==> src/rtl/accum_pipelined_unit.sv <==
// accum_pipelined_unit: walks a strided vector with up to p_max_inflight reads outstanding and
// reduces the returned words (sum/umax/umin/xor). Optional macro ACCUM_SATURATE_EN clamps sum mode.

package mem_msgs_pkg;

    localparam logic [2:0] MEM_TYPE_READ = 3'd0;

    typedef struct packed {
        logic [2:0]  type_;
        logic [7:0]  opaque;
        logic [31:0] addr;
        logic [1:0]  len;
        logic [31:0] data;
    } mem_req_4B_t;

    typedef struct packed {
        logic [2:0]  type_;
        logic [7:0]  opaque;
        logic [1:0]  test;
        logic [1:0]  len;
        logic [31:0] data;
    } mem_resp_4B_t;

endpackage

module accum_pipelined_unit
    import mem_msgs_pkg::*;
#(
    parameter int p_max_inflight = 4,
    parameter int p_result_nbits = 32
) (
    input  logic                      clk,
    input  logic                      reset,
    input  logic                      go,
    input  logic [31:0]               base_addr,
    input  logic [31:0]               size,
    input  logic [31:0]               stride,
    input  logic [1:0]                mode,
    output logic                      done,
    output logic [p_result_nbits-1:0] result,
    output mem_req_4B_t               mem_reqstream_msg,
    output logic                      mem_reqstream_val,
    input  logic                      mem_reqstream_rdy,
    input  mem_resp_4B_t              mem_respstream_msg,
    input  logic                      mem_respstream_val,
    output logic                      mem_respstream_rdy,
    output logic [1:0]                state_dbg
);

    localparam int R  = p_result_nbits;
    localparam int IW = $clog2(p_max_inflight + 1);
    localparam int PW = (p_max_inflight > 1) ? $clog2(p_max_inflight) : 1;

    localparam logic [1:0] MODE_SUM  = 2'd0;
    localparam logic [1:0] MODE_UMAX = 2'd1;
    localparam logic [1:0] MODE_UMIN = 2'd2;
    localparam logic [1:0] MODE_XOR  = 2'd3;

    typedef enum logic [1:0] {
        IDLE = 2'd0,
        RUN  = 2'd1,
        DONE = 2'd2
    } state_t;

    state_t state, state_next;

    logic [31:0]   addr_r;
    logic [31:0]   size_r;
    logic [31:0]   stride_r;
    logic [1:0]    mode_r;
    logic [31:0]   issue_idx;
    logic [31:0]   resp_cnt;
    logic [IW-1:0] inflight;

    logic go_acc;
    logic issue;
    logic enq;
    logic deq;

    // Response queue: a small circular buffer holding only the data field.
    logic [31:0]   q_data [p_max_inflight];
    logic [PW-1:0] wr_ptr, rd_ptr;
    logic [IW-1:0] q_cnt;

    logic [R-1:0] resp_ext;
    logic [R-1:0] sum_val;
    logic [R-1:0] reduced;
    logic [R-1:0] identity;
    logic         resp_unused;

    function automatic logic [PW-1:0] ptr_inc(input logic [PW-1:0] p);
        return (p == PW'(p_max_inflight - 1)) ? '0 : p + PW'(1);
    endfunction

    // Both streams use val/rdy: a beat transfers on the rising edge where val && rdy; while a
    // request waits for rdy its val and msg stay stable, and msg is all-zero whenever val is low.
    assign mem_reqstream_val  = (state == RUN) && (issue_idx < size_r)
                              && (inflight < IW'(p_max_inflight));
    assign mem_respstream_rdy = (q_cnt != IW'(p_max_inflight));

    assign issue = mem_reqstream_val && mem_reqstream_rdy;
    assign enq   = mem_respstream_val && mem_respstream_rdy;
    assign deq   = (state == RUN) && (q_cnt != '0);

    assign state_dbg   = state;
    assign resp_unused = ^{mem_respstream_msg.type_, mem_respstream_msg.opaque,
                           mem_respstream_msg.test, mem_respstream_msg.len};

    always_comb begin
        mem_reqstream_msg = '0;
        if (mem_reqstream_val) begin
            mem_reqstream_msg.type_  = MEM_TYPE_READ;
            mem_reqstream_msg.opaque = issue_idx[7:0];
            mem_reqstream_msg.addr   = addr_r;
        end
    end

    always_ff @(posedge clk) begin
        if (reset) begin
            state <= IDLE;
        end else begin
            state <= state_next;
        end
    end

    always_comb begin
        state_next = state;
        go_acc     = 1'b0;
        done       = 1'b0;
        case (state)
            IDLE: begin
                if (go) begin
                    go_acc     = 1'b1;
                    state_next = (size == 32'd0) ? DONE : RUN;
                end
            end
            RUN: begin
                if (deq && (resp_cnt == size_r - 32'd1)) begin
                    state_next = DONE;
                end
            end
            DONE: begin
                done       = 1'b1;
                state_next = IDLE;
            end
            default: state_next = IDLE;
        endcase
    end

    assign resp_ext = R'(q_data[rd_ptr]);
    assign identity = (mode == MODE_UMIN) ? R'(32'hFFFF_FFFF) : '0;

`ifdef ACCUM_SATURATE_EN
    // A clamped all-ones result stays clamped: any nonzero addend overflows again.
    logic [R:0] sum_full;
    assign sum_full = {1'b0, result} + {1'b0, resp_ext};
    assign sum_val  = sum_full[R] ? '1 : sum_full[R-1:0];
`else
    assign sum_val = result + resp_ext;
`endif

    always_comb begin
        reduced = result;
        case (mode_r)
            MODE_SUM:  reduced = sum_val;
            MODE_UMAX: reduced = (resp_ext > result) ? resp_ext : result;
            MODE_UMIN: reduced = (resp_ext < result) ? resp_ext : result;
            MODE_XOR:  reduced = result ^ resp_ext;
        endcase
    end

    always_ff @(posedge clk) begin
        if (reset) begin
            addr_r    <= '0;
            size_r    <= '0;
            stride_r  <= '0;
            mode_r    <= '0;
            issue_idx <= '0;
            resp_cnt  <= '0;
            inflight  <= '0;
            result    <= '0;
        end else if (go_acc) begin
            addr_r    <= base_addr;
            size_r    <= size;
            stride_r  <= stride;
            mode_r    <= mode;
            issue_idx <= '0;
            resp_cnt  <= '0;
            inflight  <= '0;
            result    <= identity;
        end else begin
            if (issue) begin
                issue_idx <= issue_idx + 32'd1;
                addr_r    <= addr_r + stride_r;
            end
            if (deq) begin
                resp_cnt <= resp_cnt + 32'd1;
                result   <= reduced;
            end
            case ({issue, deq})
                2'b10:   inflight <= inflight + IW'(1);
                2'b01:   inflight <= inflight - IW'(1);
                default: inflight <= inflight;
            endcase
        end
    end

    always_ff @(posedge clk) begin
        if (reset) begin
            wr_ptr <= '0;
            rd_ptr <= '0;
            q_cnt  <= '0;
        end else begin
            if (enq) begin
                wr_ptr <= ptr_inc(wr_ptr);
            end
            if (deq) begin
                rd_ptr <= ptr_inc(rd_ptr);
            end
            case ({enq, deq})
                2'b10:   q_cnt <= q_cnt + IW'(1);
                2'b01:   q_cnt <= q_cnt - IW'(1);
                default: q_cnt <= q_cnt;
            endcase
        end
    end

    always_ff @(posedge clk) begin
        if (enq) begin
            q_data[wr_ptr] <= mem_respstream_msg.data;
        end
    end

    a_inflight_bound: assert property (@(posedge clk) disable iff (reset)
        inflight <= IW'(p_max_inflight));
    a_req_msg_zero: assert property (@(posedge clk) disable iff (reset)
        !mem_reqstream_val |-> (mem_reqstream_msg == '0));
    a_queue_bound: assert property (@(posedge clk) disable iff (reset)
        q_cnt <= IW'(p_max_inflight));

endmodule

==> config.mk <==
export PLATFORM = asap7
export DESIGN_NAME = accum_pipelined_unit
export DESIGN_NICKNAME = d
export VERILOG_FILES = /design/src/rtl/accum_pipelined_unit.sv
export SDC_FILE = /design/constraint.sdc
export NUM_CORES = 1
export LEC_CHECK = 0
export ABC_AREA = 1
export CORE_MARGIN = 1.2
export CORE_UTILIZATION = 25
export CORNER = TC
export DETAILED_ROUTE_END_ITERATION = 7
export DONT_BUFFER_PORTS = 1
export GPL_TIMING_DRIVEN = 0
export HOLD_SLACK_MARGIN = 5.0
export PLACE_DENSITY = 0.53
export SLEW_MARGIN = 20
export SYNTH_ARGS = -nofsm -noshare
export SYNTH_HDL_FRONTEND = slang
export SYNTH_SLANG_ARGS = --single-unit
==> constraint.sdc <==
# times in ps, capacitances in fF
create_clock -name clk -period 902 [get_ports clk]
set_input_delay 45.1 -clock clk [delete_from_list [all_inputs] [get_ports clk]]
set_output_delay 45.1 -clock clk [all_outputs]
set_load 2 [all_outputs]
==> flow_summary.json, run 1 <==
{
  "synth_cell_type_count": 43,
  "worstSkewPairLatency_ps": 103,
  "dieArea_mm2": 0.00167,
  "dp_cells": 3597,
  "die_w_um": 40.9,
  "vias_per_cell": 7.07,
  "fin_crit_sh": 0.635,
  "detail-route-antenna-nets": 0,
  "ys_seq_elements": 336,
  "powerDensity_mw_per_mm2": 4250,
  "drive_gt1_frac": 0.348,
  "end_kind": "primary output",
  "switching_share": 0.390,
  "synth_cells": 3208,
  "p_comb_frac": 0.455,
  "irDropWorstVdd_mv": 1.51,
  "first_iter_violations": 394,
  "worstSetupPathType": "flop to primary output",
  "layout_commonest_cell": "BUFx2",
  "maxSlewViolCount": 0,
  "clk_path_buf_depth": 3,
  "hpwl_mm": 8.83,
  "wl_mm": 11.4,
  "layout_common_cells": "BUFx2 (699), INVx1 (408), NOR2x1 (388)",
  "max_freq_mhz": 1750,
  "pwr-share-seq": 0.341,
  "finalSetupViolCount": 0,
  "via_count": 29600,
  "synth_area_per_cell_um2": 0.115,
  "yosysTopAreaCellShare": 0.265,
  "power.internal_mw": 1.12,
  "path_max_fanout": 10,
  "grt_pass1_wl_mm": 16.3,
  "yosys_warnings": 1,
  "status": "complete, no violations",
  "cts_tree": "built",
  "power_switching_mw": 0.715,
  "ys_seq_area_frac": 0.265,
  "yosys.area.top_type": "DFFHQNx1",
  "grt_pass1_vias": 26600,
  "synthAdderAreaFrac": 0.00555,
  "grt_max_degree": 23,
  "hold_class": "input port to flop",
  "final_cells": 4192,
  "io_pins": 264,
  "first_pass_iters": 4,
  "clockPowerShare": 0.204,
  "h-tree-depth": 1,
  "synth_top_flop_cell": "DFFHQNx1",
  "nNetsFinal": 3978,
  "rsz0062_at_grt": "false",
  "grt_remaining_overflow": 0,
  "total_power_mw": 1.84,
  "rows": 141,
  "synthXorXnorAreaFrac": 0.0606,
  "relSlewSlack": 0.542,
  "syn_to_final_growth_pct": 16.7,
  "finalCriticalPeriod_ps": 573,
  "start_kind": "flop",
  "port_buffers": 0,
  "hold_violations": 0,
  "setup_tns_ps": 0,
  "path_clk_slew_ps": 21,
  "wire_per_inst_um": 2.72,
  "grtUsageTotal": 0.0796,
  "cts_sinks": 336,
  "netlist_top_cells_area": "DFFHQNx1 (26%), NOR2x1 (9.2%), AOI21x1 (9.0%), OAI21x1 (8.1%), NAND2x1 (7.2%)",
  "max_cap_violations": 0,
  "whs_ps": 12.5,
  "gp_congestion": 0.576,
  "fin_util": 0.296,
  "cts-root-buf": "BUFx8",
  "critical_path_arrival_ps": 527,
  "start_util": 0.253,
  "numCtsBuffers": 22,
  "diodes": 0,
  "core_area_mm2": 0.00146,
  "async_reset_ff_frac": 0,
  "die_h_um": 40.9,
  "drcViolationCount": 0,
  "worst_pin_slew_ps": 146,
  "syn_area_um2": 370,
  "critical_path_required_ps": 857,
  "power_leakage_nw": 375,
  "synth_comb_area_leader": "compound AO/OA/AOI/OAI gates",
  "synth_compound_area_frac": 0.308,
  "fin_skew_ps": 13.6,
  "synth-simple-area-share": 0.269
}
cell type report:
cell class	count	area, µm²
Buffer	177	15.8
Clock buffer	33	8.43
Clock inverter	5	0.933
Fill cell	6990	1030
Inverter	418	18.5
Multi-Input combinational cell	2276	238
Sequential cell	336	98.0
Tap cell	353	10.3
Tie cell	37	1.62
Timing Repair Buffer	557	40.6
stage by stage:
stage          setup WS [ps]  instance area, µm²
2_1_floorplan            432                 372
3_3_place_gp             340                 382
3_5_place_dp             336                 382
4_1_cts                  320                 432
5_1_grt                  306                 432
6_report                 329                 432
cells in the mapped netlist (11+ instances only):
master and number:
OAI21x1 257, MAJx2 11, NOR2x1 388, XNOR2x2 18, NAND2x2 25, XOR2x2 122, INVx1 408, NOR3x1 14
BUFx3 11, AO21x1 234, OA21x2 211, AOI211x1 11, BUFx2 138, OR4x1 11, NAND3x1 26, AND3x1 94
AND2x2 141, OR3x1 30, AO22x1 12, AOI21x1 285, BUFx6f 13, DFFHQNx1 336, AND4x1 14, AO32x1 13
NAND2x1 306, AOI22x1 11
logic make-up (layout without fill, tap and decap cells):
kind of cell / count (synthesis) / after routing
simple gates: 1072 / 1072
compound gates: 1050 / 1050
buf+inv: 595 / 1190
flops: 336 / 336
xor+xnor: 140 / 140
fa+ha+maj: 14 / 14
other cells: 1 / 37
layer usage:
layer | GRT usage | part of all wire | wire length [µm]
M2 | 0.195 | 0.42 | 4810
M3 | 0.157 | 0.46 | 5260
M4 | 0.0182 | 0.079 | 901
M5 | 0.0169 | 0.036 | 414
M6 | 0 | 0 | 0
M7 | 0 | 0 | 0
final timing paths:
kind | start | end | slack, ps | depth (start not counted)
max | size_r[15]$_SDFFE_PP0P_ | mem_reqstream_msg[56] | 329 | 12
min | size[30] | size_r[30]$_SDFFE_PP0P_ | 12 | 4
max reg2reg | size_r[15]$_SDFFE_PP0P_ | issue_idx[17]$_SDFFE_PP0P_ | 331 | 14
min reg2reg | resp_cnt[1]$_SDFFE_PP0P_ | resp_cnt[1]$_SDFFE_PP0P_ | 52 | 1
worst max-delay path, cell delays in order (launching register included):
cell      delay, ps
DFFHQNx1         52
BUFx2            31
XNOR2x2          39
OA211x2          37
NAND2x1          17
NOR2x1           18
OAI21x1          10
AND2x2           25
OAI21x1          12
AOI21x1          46
INVx1            47
BUFx2            51
NOR2x1           28
power groups by stage:
| stage | clock network, mW | registers, mW | logic, mW |
|---|---|---|---|
| 3_5_place_dp | 0 | 0.640 | 0.758 |
| 3_3_place_gp | 0 | 0.640 | 0.755 |
| 4_1_cts | 0.381 | 0.626 | 0.836 |
| 6_report | 0.375 | 0.625 | 0.835 |
| 5_1_grt | 0.393 | 0.629 | 0.878 |
| 2_1_floorplan | 0 | 0.632 | 0.668 |
registers in the layout, indices dropped and copies added (netlist names), named ones only:
signal and flops:
wr_ptr 2, inflight 3, addr_r 32, rd_ptr 2, mode_r 2, stride_r 32
result 32, state_dbg 2, resp_cnt 32, issue_idx 32, q_cnt 3, q_data 128
size_r 32
what timing repair did:
item | 4_1_cts | 5_1_grt
resized for setup | 0 | 0
endpoints found under the hold margin | 235 | 1
hold buffers | 556 | 1
setup buffers | 0 | 0
Power figures use the tool's default switching activity.
==> inputs of run 2 (changes only) <==
- ABC_AREA: 1 -> 0
- clock period: 902 -> 580 ps (I/O delays scaled with it)
==> flow_summary.json, run 2 <==
{
  "fillers": 6257,
  "syn_area_um2": 337,
  "cp_cell_sequence": "BUFx6f > BUFx6f > BUFx3 > NAND2x1 > OA211x2 > OA21x2 > INVx1 > FAx1 > MAJx2 > AO211x2 > AO21x1 > AO21x1 > AO31x2 > AO21x1 > OR5x1 > AND4x1 > AOI221x1",
  "start_kind": "flop",
  "start_util": 0.252,
  "clk_path_buf_depth": 3,
  "path_max_fanout": 10,
  "grt_max_degree": 23,
  "whs_ps": 8.25,
  "setup_tns_ps": 0,
  "grt_pass1_wl_mm": 15.0,
  "first_iter_violations": 612,
  "crit_slowest_cell": "DFFHQNx1",
  "yosys.area.top_type": "DFFHQNx1",
  "drcViolationCount": 0,
  "numCtsBuffers": 23,
  "power_leakage_nw": 363,
  "cts_tree": "built",
  "maxSlewViolCount": 0,
  "synth_cells": 2737,
  "yosysTopAreaCellShare": 0.291,
  "final_cells": 3827,
  "powerDensity_mw_per_mm2": 7070,
  "via_count": 28000,
  "detail-route-antenna-nets": 0,
  "hold_class": "input port to flop",
  "synth_top_flop_cell": "DFFHQNx1",
  "cts-root-buf": "BUFx8",
  "worst_pin_slew_ps": 123,
  "port_buffers": 0,
  "fin_util": 0.307,
  "setup_ws_ps": 7.24,
  "syn_to_final_growth_pct": 21.5,
  "max_cap_violations": 0,
  "place_ws_ps": -53.0,
  "finalInstanceArea_um2": 409,
  "synth_cell_type_count": 44,
  "finalSetupViolCount": 0,
  "irDropWorstVdd_mv": 4.02,
  "m2Wirelength_mm": 4.47,
  "grtUsageTotal": 0.0791,
  "dp_cells": 3111,
  "relSlewSlack": 0.617,
  "async_reset_ff_frac": 0,
  "layout_common_cells": "BUFx2 (860), DFFHQNx1 (333), AO21x1 (251)",
  "worstSkewPairLatency_ps": 101,
  "worstSetupPathType": "flop to flop",
  "end_kind": "flop",
  "finalCriticalPeriod_ps": 573,
  "ys_seq_elements": 336,
  "total_power_mw": 2.89,
  "fin_crit_sh": 0.988,
  "critPathBufInv": 4,
  "slowest_delay_ps": 67,
  "netlist_top_cells_area": "DFFHQNx1 (29%), AO21x1 (6.5%), OA211x2 (6.2%), NOR2x1 (5.8%), NAND2x1 (5.8%)",
  "place_area_um2": 348,
  "synth_area_per_cell_um2": 0.123,
  "h-tree-depth": 1,
  "regMostFlops": "q_data",
  "synth.most_common_cell": "DFFHQNx1",
  "first_pass_iters": 4,
  "critical_path_required_ps": 664,
  "cts_sinks": 336,
  "largest_reg_flops": 128,
  "die_w_um": 39.1,
  "diodes": 0,
  "wl_m4_um": 826,
  "grt_pass1_vias": 25000,
  "yosys_warnings": 1,
  "path_common_cell": "AO21x1",
  "synth_common_cells": "DFFHQNx1 (336), AO21x1 (252), NOR2x1 (225), NAND2x1 (223), BUFx2 (210)",
  "path_clk_slew_ps": 19,
  "gp_congestion": 0.593,
  "core_area_mm2": 0.00133,
  "dieArea_mm2": 0.00153,
  "hold_violations": 0,
  "wire_per_inst_um": 2.75,
  "nNetsFinal": 3626,
  "fin_skew_ps": 15.1,
  "rows": 135,
  "ys_seq_area_frac": 0.291,
  "hpwl_mm": 7.89,
  "status": "complete, no violations",
  "vias_per_cell": 7.33,
  "io_pins": 264,
  "hold_start": "mem_respstream_msg[25]",
  "rsz0062_at_grt": "true",
  "die_h_um": 39.1,
  "m3WireLength_mm": 4.96,
  "critical_path_arrival_ps": 657,
  "critPathTopFamily": "compound AO/OA/AOI/OAI gates",
  "layout_commonest_cell": "BUFx2",
  "grt_remaining_overflow": 0,
  "max_freq_mhz": 1750,
  "drive_gt1_frac": 0.500,
  "wl_mm": 10.5
}
## run 2: cell count changes after synthesis, sizes merged, moves of 108 or more
cell	previous run	this run
OA211	7	179
OAI21	257	55
INV	418	191
NAND2	331	223
AOI21	285	31
NOR2	396	226
## run 2: area by class of cell
type                       count  area, µm²  area share
timing repair buffer         676       49.7       0.121
inverter                     191       8.41      0.0206
clock buffer                  33       8.75      0.0214
buffer                       223       17.1      0.0417
tie                           37       1.62     0.00395
sequential                   336       98.0       0.239
tap                          338       9.86      0.0241
multi-input combinational   1985        214       0.524
clock inverter                 8       1.55     0.00378
## run 2: worst paths after layout
path	depth (start not counted)	slack, ps	to
worst max register to register	17	7	result[30]$_SDFFE_PP0P_
worst min-delay path	5	8	q_data[3][25]$_DFFE_PP_
worst max-delay path	17	7	result[30]$_SDFFE_PP0P_
worst min register to register	1	60	issue_idx[31]$_SDFFE_PP0P_
## run 2: metal layers
layer	share of wire	up-vias	track usage
M6	0	0	0
M3	0.47	1417	0.159
M4	0.079	196	0.0202
M1	-	10900	-
M7	0	-	0
M2	0.42	15600	0.193
M5	0.025	4	0.0119
## run 2: power breakdown
| part | switching, mW | internal, mW |
|---|---|---|
| clock | 0.289 | 0.327 |
| combinational | 0.584 | 0.664 |
| sequential | 0.118 | 0.912 |
| total | 0.990 | 1.90 |
## run 2: timing repair
action	CTS	global route
hold buffers	632	22
endpoints found under the setup margin	33	53
pin swaps	3	11
setup buffers	5	17
gates resized for setup	17	22
hold endpoints to repair	247	16
## run 2: worst reg2reg max path, stage delays in order (launching register included)
cell and delay [ps]:
DFFHQNx1 67, BUFx6f 30, BUFx6f 25, BUFx3 34, NAND2x1 14, OA211x2 38
OA21x2 27, INVx1 18, FAx1 30, MAJx2 40, AO211x2 33, AO21x1 30
AO21x1 28, AO31x2 26, AO21x1 32, OR5x1 50, AND4x1 20, AOI221x1 14
## run 2: cells by family (layout without fill, tap and decap cells)
logic type,Yosys count,after routing,share of synthesized area
compound gates,758,758,0.255
xor+xnor,188,188,0.0895
simple gates,971,971,0.263
fa+ha+maj,68,68,0.0271
flops,336,336,0.291
buf+inv,415,1131,0.0743
other cells,1,37,0.000130
==> inputs of run 3 (changes only) <==
- ABC_AREA: 0 -> 1
==> flow_summary.json, run 3 (synthesis gave the netlist of run 1 again) <==
{
  "power_leakage_nw": 386,
  "final_cells": 4317,
  "grt_max_degree": 23,
  "layout_commonest_cell": "BUFx2",
  "gp_congestion": 0.576,
  "start_util": 0.253,
  "setup_ws_ps": 28.8,
  "path_max_fanout": 10,
  "irDropWorstVdd_mv": 2.35,
  "place_ws_ps": 14.0,
  "fin_util": 0.302,
  "vias_per_cell": 6.99,
  "setup_tns_ps": 0,
  "critical_path_required_ps": 672,
  "diodes": 0,
  "dieArea_mm2": 0.00167,
  "dp_cells": 3597,
  "crit_slowest_cell": "AOI21x1",
  "grt_remaining_overflow": 0,
  "worst_pin_slew_ps": 125,
  "p_comb_frac": 0.460,
  "drive_gt1_frac": 0.369,
  "core_area_mm2": 0.00146,
  "grtUsageTotal": 0.0797,
  "worstSetupPathType": "flop to flop",
  "pwr-share-seq": 0.337,
  "r2r-start": "size_r[15]$_SDFFE_PP0P_",
  "via_count": 30200,
  "maxSlewViolCount": 0,
  "layout_common_cells": "BUFx2 (823), INVx1 (407), NOR2x1 (388)",
  "start_kind": "flop",
  "cts-root-buf": "BUFx8",
  "multi_input_area_um2": 238,
  "clockPowerShare": 0.202,
  "hold_class": "input port to flop",
  "critical_path_arrival_ps": 644,
  "place_area_um2": 382,
  "finalCriticalPeriod_ps": 551,
  "critPathTopFamily": "buffers and inverters",
  "nNetsFinal": 4103,
  "end_kind": "flop",
  "cp-startpoint": "size_r[15]$_SDFFE_PP0P_",
  "powerDensity_mw_per_mm2": 6530,
  "io_pins": 264,
  "whs_ps": 12.4,
  "worstSkewPairLatency_ps": 103,
  "total_power_mw": 2.88,
  "hold_violations": 0,
  "cts_sinks": 336,
  "fin_crit_sh": 0.950,
  "regMostFlops": "q_data",
  "hold_start": "size[27]",
  "clk_path_buf_depth": 3,
  "power_switching_mw": 1.12,
  "cts_tree": "built",
  "fillers": 7010,
  "finalInstanceArea_um2": 441,
  "hpwl_mm": 8.83,
  "max_freq_mhz": 1810,
  "status": "complete, no violations",
  "switching_share": 0.389,
  "detail-route-antenna-nets": 0,
  "die_h_um": 40.9,
  "port_buffers": 0,
  "die_w_um": 40.9,
  "first_pass_iters": 4,
  "h-tree-depth": 1,
  "slowest_delay_ps": 51,
  "grt_pass1_wl_mm": 16.4,
  "cp_cell_sequence": "BUFx2 > XNOR2x2 > OA211x2 > NAND2x1 > NOR2x1 > OAI21x1 > AND2x2 > OAI21x1 > AOI21x1 > NAND2x2 > NAND2x1 > BUFx2 > BUFx2 > AO21x1 > BUFx2 > AOI21x1 > BUFx2",
  "fin_skew_ps": 13.7,
  "path_clk_slew_ps": 18,
  "power.internal_mw": 1.76,
  "drcViolationCount": 0,
  "first_iter_violations": 415,
  "syn_to_final_growth_pct": 19.2,
  "largest_reg_flops": 128,
  "critPathBufInv": 5,
  "wl_mm": 11.4,
  "rows": 141,
  "seqCellArea_um2": 98.0,
  "finalSetupViolCount": 0,
  "rsz0062_at_grt": "false",
  "grt_pass1_vias": 27100,
  "wire_per_inst_um": 2.64,
  "path_common_cell": "BUFx2",
  "numCtsBuffers": 22,
  "max_cap_violations": 0,
  "relSlewSlack": 0.611
}
## run 3: final cells by class
| type | count | area share |
|---|---|---|
| Tie cell | 37 | 0.00367 |
| Inverter | 418 | 0.0420 |
| Buffer | 177 | 0.0359 |
| Multi-Input combinational cell | 2276 | 0.539 |
| Tap cell | 353 | 0.0233 |
| Timing Repair Buffer | 682 | 0.113 |
| Clock inverter | 5 | 0.00211 |
| Clock buffer | 33 | 0.0191 |
| Sequential cell | 336 | 0.222 |
## run 3: timing repair
action,CTS,global route
endpoints found under the setup margin,0,18
gates resized for setup,0,2
hold endpoints to repair,273,0
hold buffers,681,0
setup buffers,0,1
## run 3: layer usage
layer | global-route usage | routed length [µm] | vias up
M6 | 0 | 0 | 0
M5 | 0.0154 | 379 | 2
M4 | 0.0170 | 863 | 199
M2 | 0.196 | 4840 | 16800
M7 | 0 | 0 | -
M1 | - | - | 11900
M3 | 0.159 | 5310 | 1380
## run 3: final timing paths
| kind | cells after the start | slack [ps] | end |
|---|---|---|---|
| min | 5 | 12 | size_r[27]$_SDFFE_PP0P_ |
| max | 17 | 29 | addr_r[10]$_SDFFE_PP0P_ |
| min reg2reg | 1 | 52 | resp_cnt[1]$_SDFFE_PP0P_ |
| max reg2reg | 17 | 29 | addr_r[10]$_SDFFE_PP0P_ |
## run 3: worst register-to-register path, stage delays in order, from the launching register on
cell,delay (ps)
DFFHQNx1,51
BUFx2,31
XNOR2x2,41
OA211x2,37
NAND2x1,18
NOR2x1,18
OAI21x1,11
AND2x2,26
OAI21x1,13
AOI21x1,51
NAND2x2,48
NAND2x1,30
BUFx2,43
BUFx2,50
AO21x1,27
BUFx2,19
AOI21x1,9
BUFx2,22
## run 3: power by group through the flow
| stage | Combinational, mW | Sequential, mW | Clock (mW) |
|---|---|---|---|
| final | 1.33 | 0.973 | 0.584 |
| after global routing | 1.39 | 0.979 | 0.612 |
| after CTS | 1.33 | 0.973 | 0.592 |
| after detailed placement | 1.18 | 0.996 | 0 |
| after global placement | 1.17 | 0.995 | 0 |
| after floorplan | 1.04 | 0.982 | 0 |
